==> src/rtl/pair_index_sequencer.sv <==
// Index-pair responder for the pipeline controller: walks every (A,B) point pair with
// A ascending and B descending from N_POINTS-1 to A+1, and counts the results written back.
module pair_index_sequencer #(
    parameter int IDX_W    = 9,
    parameter int N_POINTS = 16,
    parameter int CNT_W    = 18
) (
    input  logic             clk,
    input  logic             start,
    input  logic             clear_Pipes,
    input  logic [1:0]       p1_En,
    input  logic             out_En,
    output logic [IDX_W-1:0] A_new,
    output logic [IDX_W-1:0] B_new,
    output logic [IDX_W-1:0] A_old,
    output logic             pair_valid,
    output logic             last_pair,
    output logic [CNT_W-1:0] result_count,
    output logic             all_done
);

    typedef enum logic [1:0] {IDLE, RUN, EXHAUSTED, DONE} state_t;

    localparam logic [IDX_W-1:0] B_FIRST = IDX_W'(N_POINTS - 1);
    localparam logic [IDX_W:0]   LAST_A  = (IDX_W+1)'(N_POINTS - 2);
    localparam logic [CNT_W-1:0] TOTAL   = CNT_W'(N_POINTS * (N_POINTS - 1) / 2);

    state_t           state, state_nx;
    logic [IDX_W-1:0] a_nx, b_nx, a_old_nx;
    logic             valid_nx, last_nx, done_nx;
    logic [CNT_W-1:0] cnt_nx, cnt_inc;
    logic [IDX_W:0]   a_ext, b_ext, a_plus1;
    logic             advance;

    assign advance = |p1_En;
    assign a_ext   = {1'b0, A_new};
    assign b_ext   = {1'b0, B_new};
    // Extended by one bit so A+1 cannot wrap at the top of the index range
    assign a_plus1 = a_ext + (IDX_W+1)'(1);
    assign cnt_inc = result_count + CNT_W'(1);

    always_comb begin
        state_nx = state;
        a_nx     = A_new;
        b_nx     = B_new;
        a_old_nx = A_old;
        valid_nx = pair_valid;
        cnt_nx   = result_count;
        done_nx  = all_done;

        if (start) begin
            state_nx = IDLE;
            a_nx     = '0;
            b_nx     = B_FIRST;
            a_old_nx = '0;
            valid_nx = 1'b0;
            cnt_nx   = '0;
            done_nx  = 1'b0;
        end else if (clear_Pipes) begin
            state_nx = RUN;
            a_nx     = '0;
            b_nx     = B_FIRST;
            a_old_nx = '0;
            valid_nx = 1'b1;
            cnt_nx   = '0;
            done_nx  = 1'b0;
        end else if (state == RUN || state == EXHAUSTED) begin
            if (state == RUN && advance) begin
                a_old_nx = A_new;
                if (b_ext > a_plus1) begin
                    b_nx = B_new - IDX_W'(1);
                end else if (a_ext < LAST_A) begin
                    a_nx = A_new + IDX_W'(1);
                    b_nx = B_FIRST;
                end else begin
                    valid_nx = 1'b0;
                    state_nx = EXHAUSTED;
                end
            end
            // Completion outranks exhaustion when both land on the same edge
            if (out_En && result_count != TOTAL) begin
                cnt_nx = cnt_inc;
                if (cnt_inc == TOTAL) begin
                    done_nx  = 1'b1;
                    state_nx = DONE;
                end
            end
        end

        last_nx = (state_nx == RUN) && ({1'b0, a_nx} == LAST_A) && (b_nx == B_FIRST);
    end

    always_ff @(posedge clk) begin
        state        <= state_nx;
        A_new        <= a_nx;
        B_new        <= b_nx;
        A_old        <= a_old_nx;
        pair_valid   <= valid_nx;
        last_pair    <= last_nx;
        result_count <= cnt_nx;
        all_done     <= done_nx;
    end

endmodule

==> config.mk <==
export PLATFORM = asap7
export DESIGN_NAME = pair_index_sequencer
export DESIGN_NICKNAME = d
export VERILOG_FILES = /design/src/rtl/pair_index_sequencer.sv
export SDC_FILE = /design/constraint.sdc
export NUM_CORES = 1
export LEC_CHECK = 0
export BUFFER_PORTS_ARGS = -buffer_cell BUFx2_ASAP7_75t_R
export CORE_AREA = 1 1 11.7 11.9
export CORNER = TC
export DETAILED_ROUTE_END_ITERATION = 10
export DIE_AREA = 0 0 12.7 12.9
export GPL_ROUTABILITY_DRIVEN = 0
export PLACE_DENSITY = 0.65
export SLEW_MARGIN = 40
export SYNTH_ARGS = -nofsm -noshare
export SYNTH_HDL_FRONTEND = slang
export SYNTH_SLANG_ARGS = --single-unit
==> constraint.sdc <==
# times in ps, capacitances in fF
create_clock -name clk -period 540 [get_ports clk]
set_input_delay 108 -clock clk [delete_from_list [all_inputs] [get_ports clk]]
set_output_delay 108 -clock clk [all_outputs]
set_load 0.5 [all_outputs]
==> metrics.txt, run 1 <==
core area 115 sq um; Clock Pin Slew Worst Setup and Hold Paths between 30 and 40 ps; slew at the pin closest to its max-slew limit a little under 100 ps; Syn Nets between 300 and 400; Final Max Tran Viols 0; maximum vdd drop 0.00149 V; HP Class register to register; # rows 40; top cells by area, synth DFFHQNx1 32%, XNOR2x2 6.3%, INVx1 5.5%; RSZ-0062 raised after global routing no; GRT Util Overall 6.95%; Max Cap Viol 0; syn avg cell area 0.122 sq um; slowest CP cell DFFHQNx1; Worst Path Arrival about 530 ps; Max Clock Skew around 4.7 ps; DRT antenna net count 0; Synth Flop Type DFFHQNx1; DRC violations left 0; largest area contributor in the netlist DFFHQNx1; # diodes 0; routed length on M2 between 300 and 400 um; die area 164 sq um; die span in x 12.7 um; TritonCTS clock tree done; design area about 52 sq um; Vias/cell 6.72; Ports 54; Leakage 0.0531 uW; Syn Inst Count 372; synth warn 1; final hold vios 0; cell total after placement 492; crit-path max FO 6; Post-Syn Area 45.6 sq um; DP HPWL 726 um; number of gates resized after cts 0; Initial Util 39.7%; pwr dens about 3700 mW/mm^2; sequential fraction of the synthesis area about a third; Distinct cells, synth 40; Setup violations, final 0; worst skew pair latency 60 ps; Slew headroom between 60 and 70%; Fmax 2080 MHz; non-filler instance count after layout about 500; nets around 430; WL M3 474 um; #FFs+latches synth 50; largest net degree at the start of global routing 27; status finished, final reports clean; TritonCTS buffer count 5; number of detailed-route iterations in the first pass 2; Setup TNS Final 0 ps; number of cells on the worst reg-to-reg path 10; fin crit share about nine tenths; Routed WL per cell 1.86 um; Async SR Flop Fraction 0%; H-tree Lvls 2; total power about 190 uW; worst hold path cell count 1; Worst EP required approximately 600 ps; I/O Buffers 53; DRT iter0 DRCs 54; crit path capture type register; critical path class register to register; Vert. Die Dim 12.9 um; biggest cell delay along the critical path 70 ps; ratio of cells with drive above 1 in the final layout around two fifths; synth cell count leaders 57 x INVx1, 50 x DFFHQNx1, 25 x AND3x1, 25 x NAND2x1, 19 x OR3x1; Routed M4 length 75 um; fin crit period 482 ps; clock root buffer BUFx4; Layout area overhead 13.7%; postcts setup bufs 0; clock tree sinks 50; share of Yosys cell area claimed by the top area cell type 32.0%; # hold bufs at CTS 0; first-pass GRT wire length 1520 um; gr ovfl total 0; post-placement cell area ~51 sq um; most used cell along the critical path OR4x1; Critical Path Source Type register; most common cell in the synthesized netlist INVx1; vias in the first global route ~3,200; clk buf depth 2; final wirelength 936 um; vias post-DR 3,375; critical-path cell list OR3x1 > OR4x1 > OR4x1 > OR5x1 > OAI21x1 > AND4x1 > NOR2x1 > OAI22x1 > AND5x1 > AND4x2
-- flip-flops by register name, indices dropped and copies added (netlist names) --
name	count
result_count	18
A_new	9
last_pair	1
all_done	1
pair_valid	1
state	2
A_old	9
B_new	9
-- cell families (layout without fill, tap and decap cells) --
group | after synthesis | after routing | synth area share (%)
buffers and inverters | 79 | 129 | 9.63
flip-flops | 50 | 50 | 32.0
AO/OA/AOI/OAI | 79 | 79 | 21.2
adder cells (fa/ha/maj) | 1 | 1 | 0.288
AND/OR/NAND/NOR | 143 | 143 | 29.8
XOR/XNOR | 20 | 20 | 7.04
-- power by group --
part | switching (uW) | internal (uW) | leakage [uW]
Clock | 37.2 | 24.9 | 0.000998
Sequential | 1.06 | 111 | 0.0110
Combinational | 9.43 | 7.59 | 0.0412
Total | 47.7 | 143 | 0.0531
-- cells in the final DEF, fill, tap and decap left out, drive strengths merged --
master / synthesis / routed
NOR3: 2 / 2
OAI21: 11 / 11
BUF: 22 / 71
AO21: 11 / 11
OA221: 1 / 1
XNOR2: 18 / 18
NAND2: 26 / 26
AO221: 4 / 4
OAI22: 2 / 2
INV: 57 / 58
AO32: 1 / 1
AO31: 2 / 2
NAND3: 5 / 5
AOI21: 7 / 7
AND2: 18 / 18
AND4: 12 / 12
OR4: 7 / 7
OR3: 19 / 19
DFFHQN: 50 / 50
AND5: 2 / 2
OR5: 5 / 5
OA211: 16 / 16
AND3: 25 / 25
XOR2: 2 / 2
AOI221: 1 / 1
AO22: 5 / 5
OA21: 14 / 14
OA22: 2 / 2
AO211: 1 / 1
OA31: 1 / 1
NOR2: 11 / 11
MAJ: 1 / 1
OR2: 11 / 11
-- layer usage --
metal	share of wire, %	global-route usage [%]	vias to the layer above
M2	39	15.2	1832
M7	0	0	-
M3	51	14.7	146
M1	-	-	1367
M4	8.0	2.26	30
M6	0	0	0
M5	2.5	1.46	0
-- critical path: cells and delay by family (launching register included) --
family | cells | cell delay, ps
flip-flops | 1 | 70
AO/OA/AOI/OAI | 2 | 37
AND/OR/NAND/NOR | 8 | 359
-- per-stage QoR --
stage                     setup WS (ps)  hold WS, ps  util [%]
after global routing               41.4         59.0      45.1
after floorplan                    64.3         54.6         -
final                              58.3         56.2      45.1
after detailed placement           58.8         57.7      44.1
after CTS                          58.9         57.0      44.8
after global placement             67.2         57.0      44.1
-- cell type report --
class / count / area (sq um)
clock buffer: 7 / 0.744
clock inverter: 1 / 0.102
fill: 628 / 63.1
inverter: 57 / 2.49
multi-input combinational: 243 / 26.6
sequential: 50 / 14.6
tap: 80 / 2.33
timing repair buffer: 64 / 4.94
-- final timing paths --
| path | startpoint | to | slack [ps] |
|---|---|---|---|
| worst max register to register | result_count[1] | last_pair | 58 |
| worst min-delay path | result_count[6] | result_count[6] | 56 |
| worst max-delay path | result_count[1] | last_pair | 58 |
| worst min register to register | result_count[6] | result_count[6] | 56 |
No activity file was read; power rests on OpenSTA's default activity.
==> run 2, diff against run 1 <==
ABC_AREA = 1   (was unset)
CORE_AREA = 1 1 12.8 13   (was 1 1 11.7 11.9)
DIE_AREA = 0 0 13.8 14   (was 0 0 12.7 12.9)
==> run 2 against run 1 <==
Net effect: total power grew 14%; worst hold slack gained 0.53 ps; cell count grew 24%; worst setup slack gained 0.44 ps; combinational power grew 140%; first-iteration DRC count shrank 28%; fmax is essentially flat; synthesized cell count grew 30%; synthesized area grew 23%.
==> metrics.txt, run 2 <==
crit path capture type register (unchanged); crit-path max FO 14 (was 6); critical path class register to register (unchanged); largest net degree at the start of global routing 27 (unchanged); pwr dens 3490 mW/mm^2 (was 3680 mW/mm^2); slowest CP cell DFFHQNx1 (unchanged); Ports 54 (unchanged); RR Endpoint last_pair (unchanged); I/O Buffers 53 (unchanged); die span in x 13.8 um (was 12.7 um); # rows 44 (was 40); syn avg cell area 0.115 sq um (was 0.122 sq um); largest area contributor in the netlist DFFHQNx1 (unchanged); slew at the pin closest to its max-slew limit 139 ps (was 98.0 ps); Routed WL per cell 1.76 um (was 1.86 um); Initial Util 40.0% (was 39.7%); H-tree Lvls 2 (unchanged); max reg flops 18 (unchanged); TritonCTS clock tree done (unchanged); most common cell in the synthesized netlist INVx1 (unchanged); vias in the first global route 3,822 (was 3,230); critical-path cell list NOR2x1 > NAND3x1 > INVx1 > NOR2x1 > NOR2x1 > OAI21x1 > NOR2x1 > NAND3x1 > OAI21x1 > NAND2x1 > AND2x2 > OAI21x1 > NOR2x1 > NAND2x1 > NOR3x1 (was OR3x1 > OR4x1 > OR4x1 > OR5x1 > OAI21x1 > AND4x1 > NOR2x1 > OAI22x1 > AND5x1 > AND4x2); Leakage 0.0591 uW (was 0.0531 uW); synth warn 1 (unchanged); Vias/cell 6.37 (was 6.72); clock root buffer BUFx4 (unchanged); HP Class register to register (unchanged); first-pass GRT wire length 1770 um (was 1520 um); Worst R2R Start A_new[2] (was result_count[1]); Synth Flop Type DFFHQNx1 (unchanged); # hold bufs at CTS 0 (unchanged); fin crit period 481 ps (was 482 ps); DRT iter0 DRCs 39 (was 54); worst reg-to-reg setup slack 59 ps (was 58 ps); Async SR Flop Fraction 0% (unchanged); synth cell count leaders 77 x INVx1, 53 x NAND2x1, 51 x NOR2x1 (was 57 x INVx1, 50 x DFFHQNx1, 25 x AND3x1, 25 x NAND2x1, 19 x OR3x1); DRT antenna net count 0 (unchanged); nets 537 (was 427); maximum vdd drop 0.00133 V (was 0.00149 V); die area 193 sq um (was 164 sq um); clk buf depth 2 (unchanged); share of Yosys cell area claimed by the top area cell type 26.1% (was 32.0%); Final Max Tran Viols 0 (unchanged); Max Clock Skew 4.43 ps (was 4.68 ps); sequential fraction of the synthesis area 26.1% (was 32.0%); top cells by area, synth DFFHQNx1 26%, NAND2x1 8.3%, NOR2x1 8.0% (was DFFHQNx1 32%, XNOR2x2 6.3%, INVx1 5.5%); Syn Nets 491 (was 378); most frequent cells in the layout 77 x INVx1, 53 x NAND2x1, 53 x BUFx2, 51 x NOR2x1, 50 x DFFHQNx1 (was 57 x INVx1, 53 x BUFx2, 50 x DFFHQNx1, 25 x NAND2x1, 25 x AND3x1); Setup violations, final 0 (unchanged); number of detailed-route iterations in the first pass 3 (was 2); most common cell after layout, fill and taps aside INVx1 (unchanged); cell total after placement 612 (was 492); postcts setup bufs 0 (unchanged); Clock Pin Slew Worst Setup and Hold Paths 30 ps (about the same); Fmax 2080 MHz (about the same); Worst EP required 591 ps (was 586 ps); core area 140 sq um (was 115 sq um); #FFs+latches synth 50 (unchanged); Worst setup endpoint last_pair (unchanged); Slew headroom 56.4% (was 69.4%); ratio of cells with drive above 1 in the final layout 32.7% (was 38.6%); Distinct cells, synth 31 (was 40); DP HPWL 893 um (was 726 um); vias post-DR 3,951 (was 3,375); most used cell along the critical path NOR2x1 (was OR4x1); clock tree sinks 50 (unchanged); TritonCTS buffer count 5 (unchanged); GRT Util Overall 7.01% (was 6.95%); Setup TNS Final 0 ps (unchanged); Post-Place Worst Slack 59.7 ps (was 58.8 ps); number of cells on the worst reg-to-reg path 15 (was 10); Layout area overhead 11.1% (was 13.7%); Vert. Die Dim 14 um (was 12.9 um); status finished, final reports clean (unchanged); gr ovfl total 0 (unchanged); # diodes 0 (unchanged); Worst Path Arrival 532 ps (was 528 ps); Syn Inst Count 485 (was 372); final hold vios 0 (unchanged); non-filler instance count after layout 620 (was 502); Worst Setup SP A_new[2] (was result_count[1]); most flop-heavy register result_count (unchanged); RSZ-0062 raised after global routing no (unchanged); Critical Path Source Type register (unchanged); Final Util 44.5% (was 45.1%); fin crit share 89.1% (was 89.2%); final wirelength 1090 um (was 936 um); Post-Syn Area 55.9 sq um (was 45.6 sq um); worst skew pair latency 61 ps (was 60 ps); Final WS setup 58.7 ps (was 58.3 ps); DRC violations left 0 (unchanged); Max Cap Viol 0 (unchanged); biggest cell delay along the critical path 87 ps (was 70 ps); number of gates resized after cts 0 (unchanged)
==> run 2: cell count changes after synthesis, sizes merged, moves of 17 or more <==
| cell | change |
|---|---|
| INV | +24 |
| NAND2 | +31 |
| NOR2 | +46 |
| OA21 | +26 |
| OAI21 | +25 |
| OR3 | -17 |
| XOR2 | +22 |
==> run 2: kinds of logic (layout without fill, tap and decap cells) <==
logic type	after synthesis	in the layout	share of synthesized area, %
AOI/OAI and AO/OA	127	127	24.2
adders and majority gates	1	1	0.235
buffers and inverters	99	146	9.28
and+or+nand+nor	182	182	32.7
xor gates and xnor gates	26	26	7.48
DFF	50	50	26.1
==> run 2: cell type report <==
class | instances | area, sq um
Clock inverter | 2 | 0.394
Inverter | 81 | 3.62
Multi-Input combinational cell | 336 | 36.2
Tap cell | 88 | 2.57
Clock buffer | 6 | 0.627
Sequential cell | 50 | 14.6
Timing Repair Buffer | 57 | 4.21
Fill cell | 720 | 77.7
==> run 2: layer usage <==
metal  vias up  global-route usage, %  share of wire, %  wire [um]
M1        1634                      -                 -          -
M2        2145                   15.3                41        444
M3         136                   15.0                52        565
M4          36                   1.75               4.9         53
M5           0                   1.74               2.6         28
M6           0                      0                 0          0
M7           -                      0                 0          0
==> run 2: worst min-delay path by stage <==
stage / startpoint / to / slack, ps / cells past startpoint
finish: result_count[5] / result_count[5] / 57 / 1
global route: start / state[0] / 58 / 2
CTS: result_count[5] / result_count[5] / 57 / 1
detailed placement: result_count[5] / result_count[5] / 58 / 1
global placement: result_count[5] / result_count[5] / 58 / 1
floorplan: result_count[5] / result_count[5] / 56 / 1
==> run 2: through the flow <==
stage / hold slack (ps) / total power (uW) / area, sq um
after floorplan: 55.5 / 154 / 55.9
after global placement: 58.0 / 160 / 61.1
after detailed placement: 58.1 / 160 / 61.1
after CTS: 57.5 / 218 / 62.2
after global routing: 57.7 / 223 / 62.2
final: 56.7 / 217 / 62.2
==> run 2: report_power, final <==
part,leakage [uW],switching (uW),internal [uW]
clock network,0.000952,38.9,22.5
registers,0.0110,2.90,112
logic,0.0472,24.0,16.4
==> run 2: critical path, delay by kind of cell, from the launching register on <==
| kind | cells | cell delay [ps] |
|---|---|---|
| flip-flops | 1 | 87 |
| AO/OA/AOI/OAI | 3 | 91 |
| AND/OR/NAND/NOR | 11 | 266 |
| buffers and inverters | 1 | 22 |
==> run 3, diff against run 2 <==
PLACE_DENSITY = unset   (was 0.65)
==> run 3 against run 2 <==
Net effect: global-route usage increased by 0.40 points; total power down 0.18%; clock-buffer cell count fell by 1; cell count decreased by 0.16%; final area down 0.16%; clock power barely moved; worst setup slack lost 0.71 ps; utilization fell by 0.073 points; critical endpoint unchanged; largest power group unchanged.
==> metrics.txt, run 3 (same netlist as run 2, synthesis figures left out) <==
status finished, final reports clean (unchanged); fin crit share 89.3% (was 89.1%); Setup TNS Final 0 ps (unchanged); final wirelength 1140 um (was 1090 um); hold path start result_count[5] (unchanged); # hold bufs at CTS 0 (unchanged); Slew headroom 57.6% (was 56.4%); # diodes 0 (unchanged); Vias/cell 6.45 (was 6.37); clock tree sinks 50 (unchanged); RR Endpoint last_pair (unchanged); Post-Place Worst Slack 59.5 ps (was 59.7 ps); most frequent cells in the layout 77 x INVx1, 53 x NAND2x1, 53 x BUFx2, 51 x NOR2x1, 50 x DFFHQNx1 (unchanged); number of detailed-route iterations in the first pass 3 (unchanged); Setup violations, final 0 (unchanged); final hold vios 0 (unchanged); most common cell after layout, fill and taps aside INVx1 (unchanged); maximum vdd drop 0.00126 V (was 0.00133 V); Worst R2R Start A_new[0] (was A_new[2]); vias in the first global route 3,779 (was 3,822); Worst Hold Slack 56.7 ps (about the same); H-tree Lvls 2 (unchanged); first-pass GRT wire length 1850 um (was 1770 um); DRT antenna net count 0 (unchanged); crit-path max FO 9 (was 14); die span in x 13.8 um (unchanged); Routed WL per cell 1.84 um (was 1.76 um); gr ovfl total 0 (unchanged); Max Clock Skew 4.27 ps (was 4.43 ps); Worst Path Arrival 532 ps (about the same); Final Util 44.4% (was 44.5%); critical path class register to register (unchanged); DRC violations left 0 (unchanged); Worst EP required 590 ps (was 591 ps); Leakage 0.0589 uW (was 0.0591 uW); worst skew pair latency 62 ps (was 61 ps); TritonCTS clock tree done (unchanged); core area 140 sq um (unchanged); Layout area overhead 10.9% (was 11.1%); Final WS setup 58.0 ps (was 58.7 ps); DP HPWL 919 um (was 893 um); # rows 44 (unchanged); postcts setup bufs 0 (unchanged); Max Cap Viol 0 (unchanged); GRT Util Overall 7.40% (was 7.01%); DRT iter0 DRCs 36 (was 39); Vert. Die Dim 14 um (unchanged); Ports 54 (unchanged); vias post-DR 3,994 (was 3,951); Clock Pin Slew Worst Setup and Hold Paths 32 ps (was 30 ps); Initial Util 40.0% (unchanged); clk buf depth 2 (unchanged); fin crit period 482 ps (was 481 ps); number of cells on the worst reg-to-reg path 16 (was 15); slew at the pin closest to its max-slew limit 136 ps (was 139 ps); clock root buffer BUFx4 (unchanged); worst hold path cell count 1 (unchanged); largest net degree at the start of global routing 27 (unchanged); Final Max Tran Viols 0 (unchanged); ratio of cells with drive above 1 in the final layout 32.6% (was 32.7%); max reg flops 18 (unchanged); most flop-heavy register result_count (unchanged); HP Class register to register (unchanged); worst reg-to-reg setup slack 58 ps (was 59 ps); I/O Buffers 53 (unchanged); crit path capture type register (unchanged); pwr dens 3490 mW/mm^2 (about the same); hold worst-path end result_count[5] (unchanged); die area 193 sq um (unchanged); RSZ-0062 raised after global routing no (unchanged); TritonCTS buffer count 5 (unchanged); nets 536 (was 537); Fmax 2070 MHz (was 2080 MHz); number of gates resized after cts 0 (unchanged); Critical Path Source Type register (unchanged)
run 3: cell types whose count changed in the layout (fill, tap and decap cells not counted):
cell,before,now
BUFx4f,1,0
INVx5,0,1
BUFx3,4,3
run 3: layer usage:
layer	track usage, %	part of all wire [%]	routed length [um]
M2	17.4	43	491
M3	14.6	48	547
M4	2.22	6.7	76
M5	1.66	2.4	27
M6	0	0	0
M7	0	0	0
run 3: per-stage QoR:
step / cell area, sq um / total power (uW) / instances
global placement: 61.1 / 160 / 611
floorplan: 55.9 / 154 / 485
detailed placement: 61.1 / 160 / 611
finish: 62.1 / 216 / 619
CTS: 62.1 / 218 / 619
global route: 62.1 / 223 / 619
run 3: critical path: stages, from the launching register on:
cell,delay [ps]
DFFHQNx1,90
NOR2x2,39
NAND2x2,27
NOR2x2,24
INVx3,15
NAND2x1,11
XOR2x2,35
NAND2x1,14
NOR2x2,18
AOI21x1,18
AOI21x1,59
NOR2x2,31
NAND2x1,23
AOI21x1,15
OAI21x1,18
NAND2x1,13
NOR3x1,14
run 3: area by class of cell:
| type | count | area, sq um |
|---|---|---|
| fillers | 715 | 77.8 |
| multi-input cells | 336 | 36.2 |
| flip-flops and latches | 50 | 14.6 |
| repair buffers | 56 | 4.13 |
| inverters | 81 | 3.62 |
| well taps | 88 | 2.57 |
| clock buffers | 5 | 0.510 |
| clock inverters | 3 | 0.496 |
run 3: worst max-delay path by stage:
stage	from	depth (start not counted)	slack, ps	to
after floorplan	A_new[4]	16	109	last_pair
after global placement	A_new[0]	16	66	last_pair
after detailed placement	A_new[0]	16	59	last_pair
after CTS	A_new[0]	16	60	last_pair
after global routing	A_new[0]	16	35	last_pair
final	A_new[0]	16	58	last_pair
run 3: power by group:
part / switching [uW] / internal [uW] / leakage (uW)
sequential: 2.96 / 112 / 0.0110
combinational: 23.9 / 16.4 / 0.0470
clock: 40.6 / 20.3 / 0.000944
total: 67.5 / 149 / 0.0589
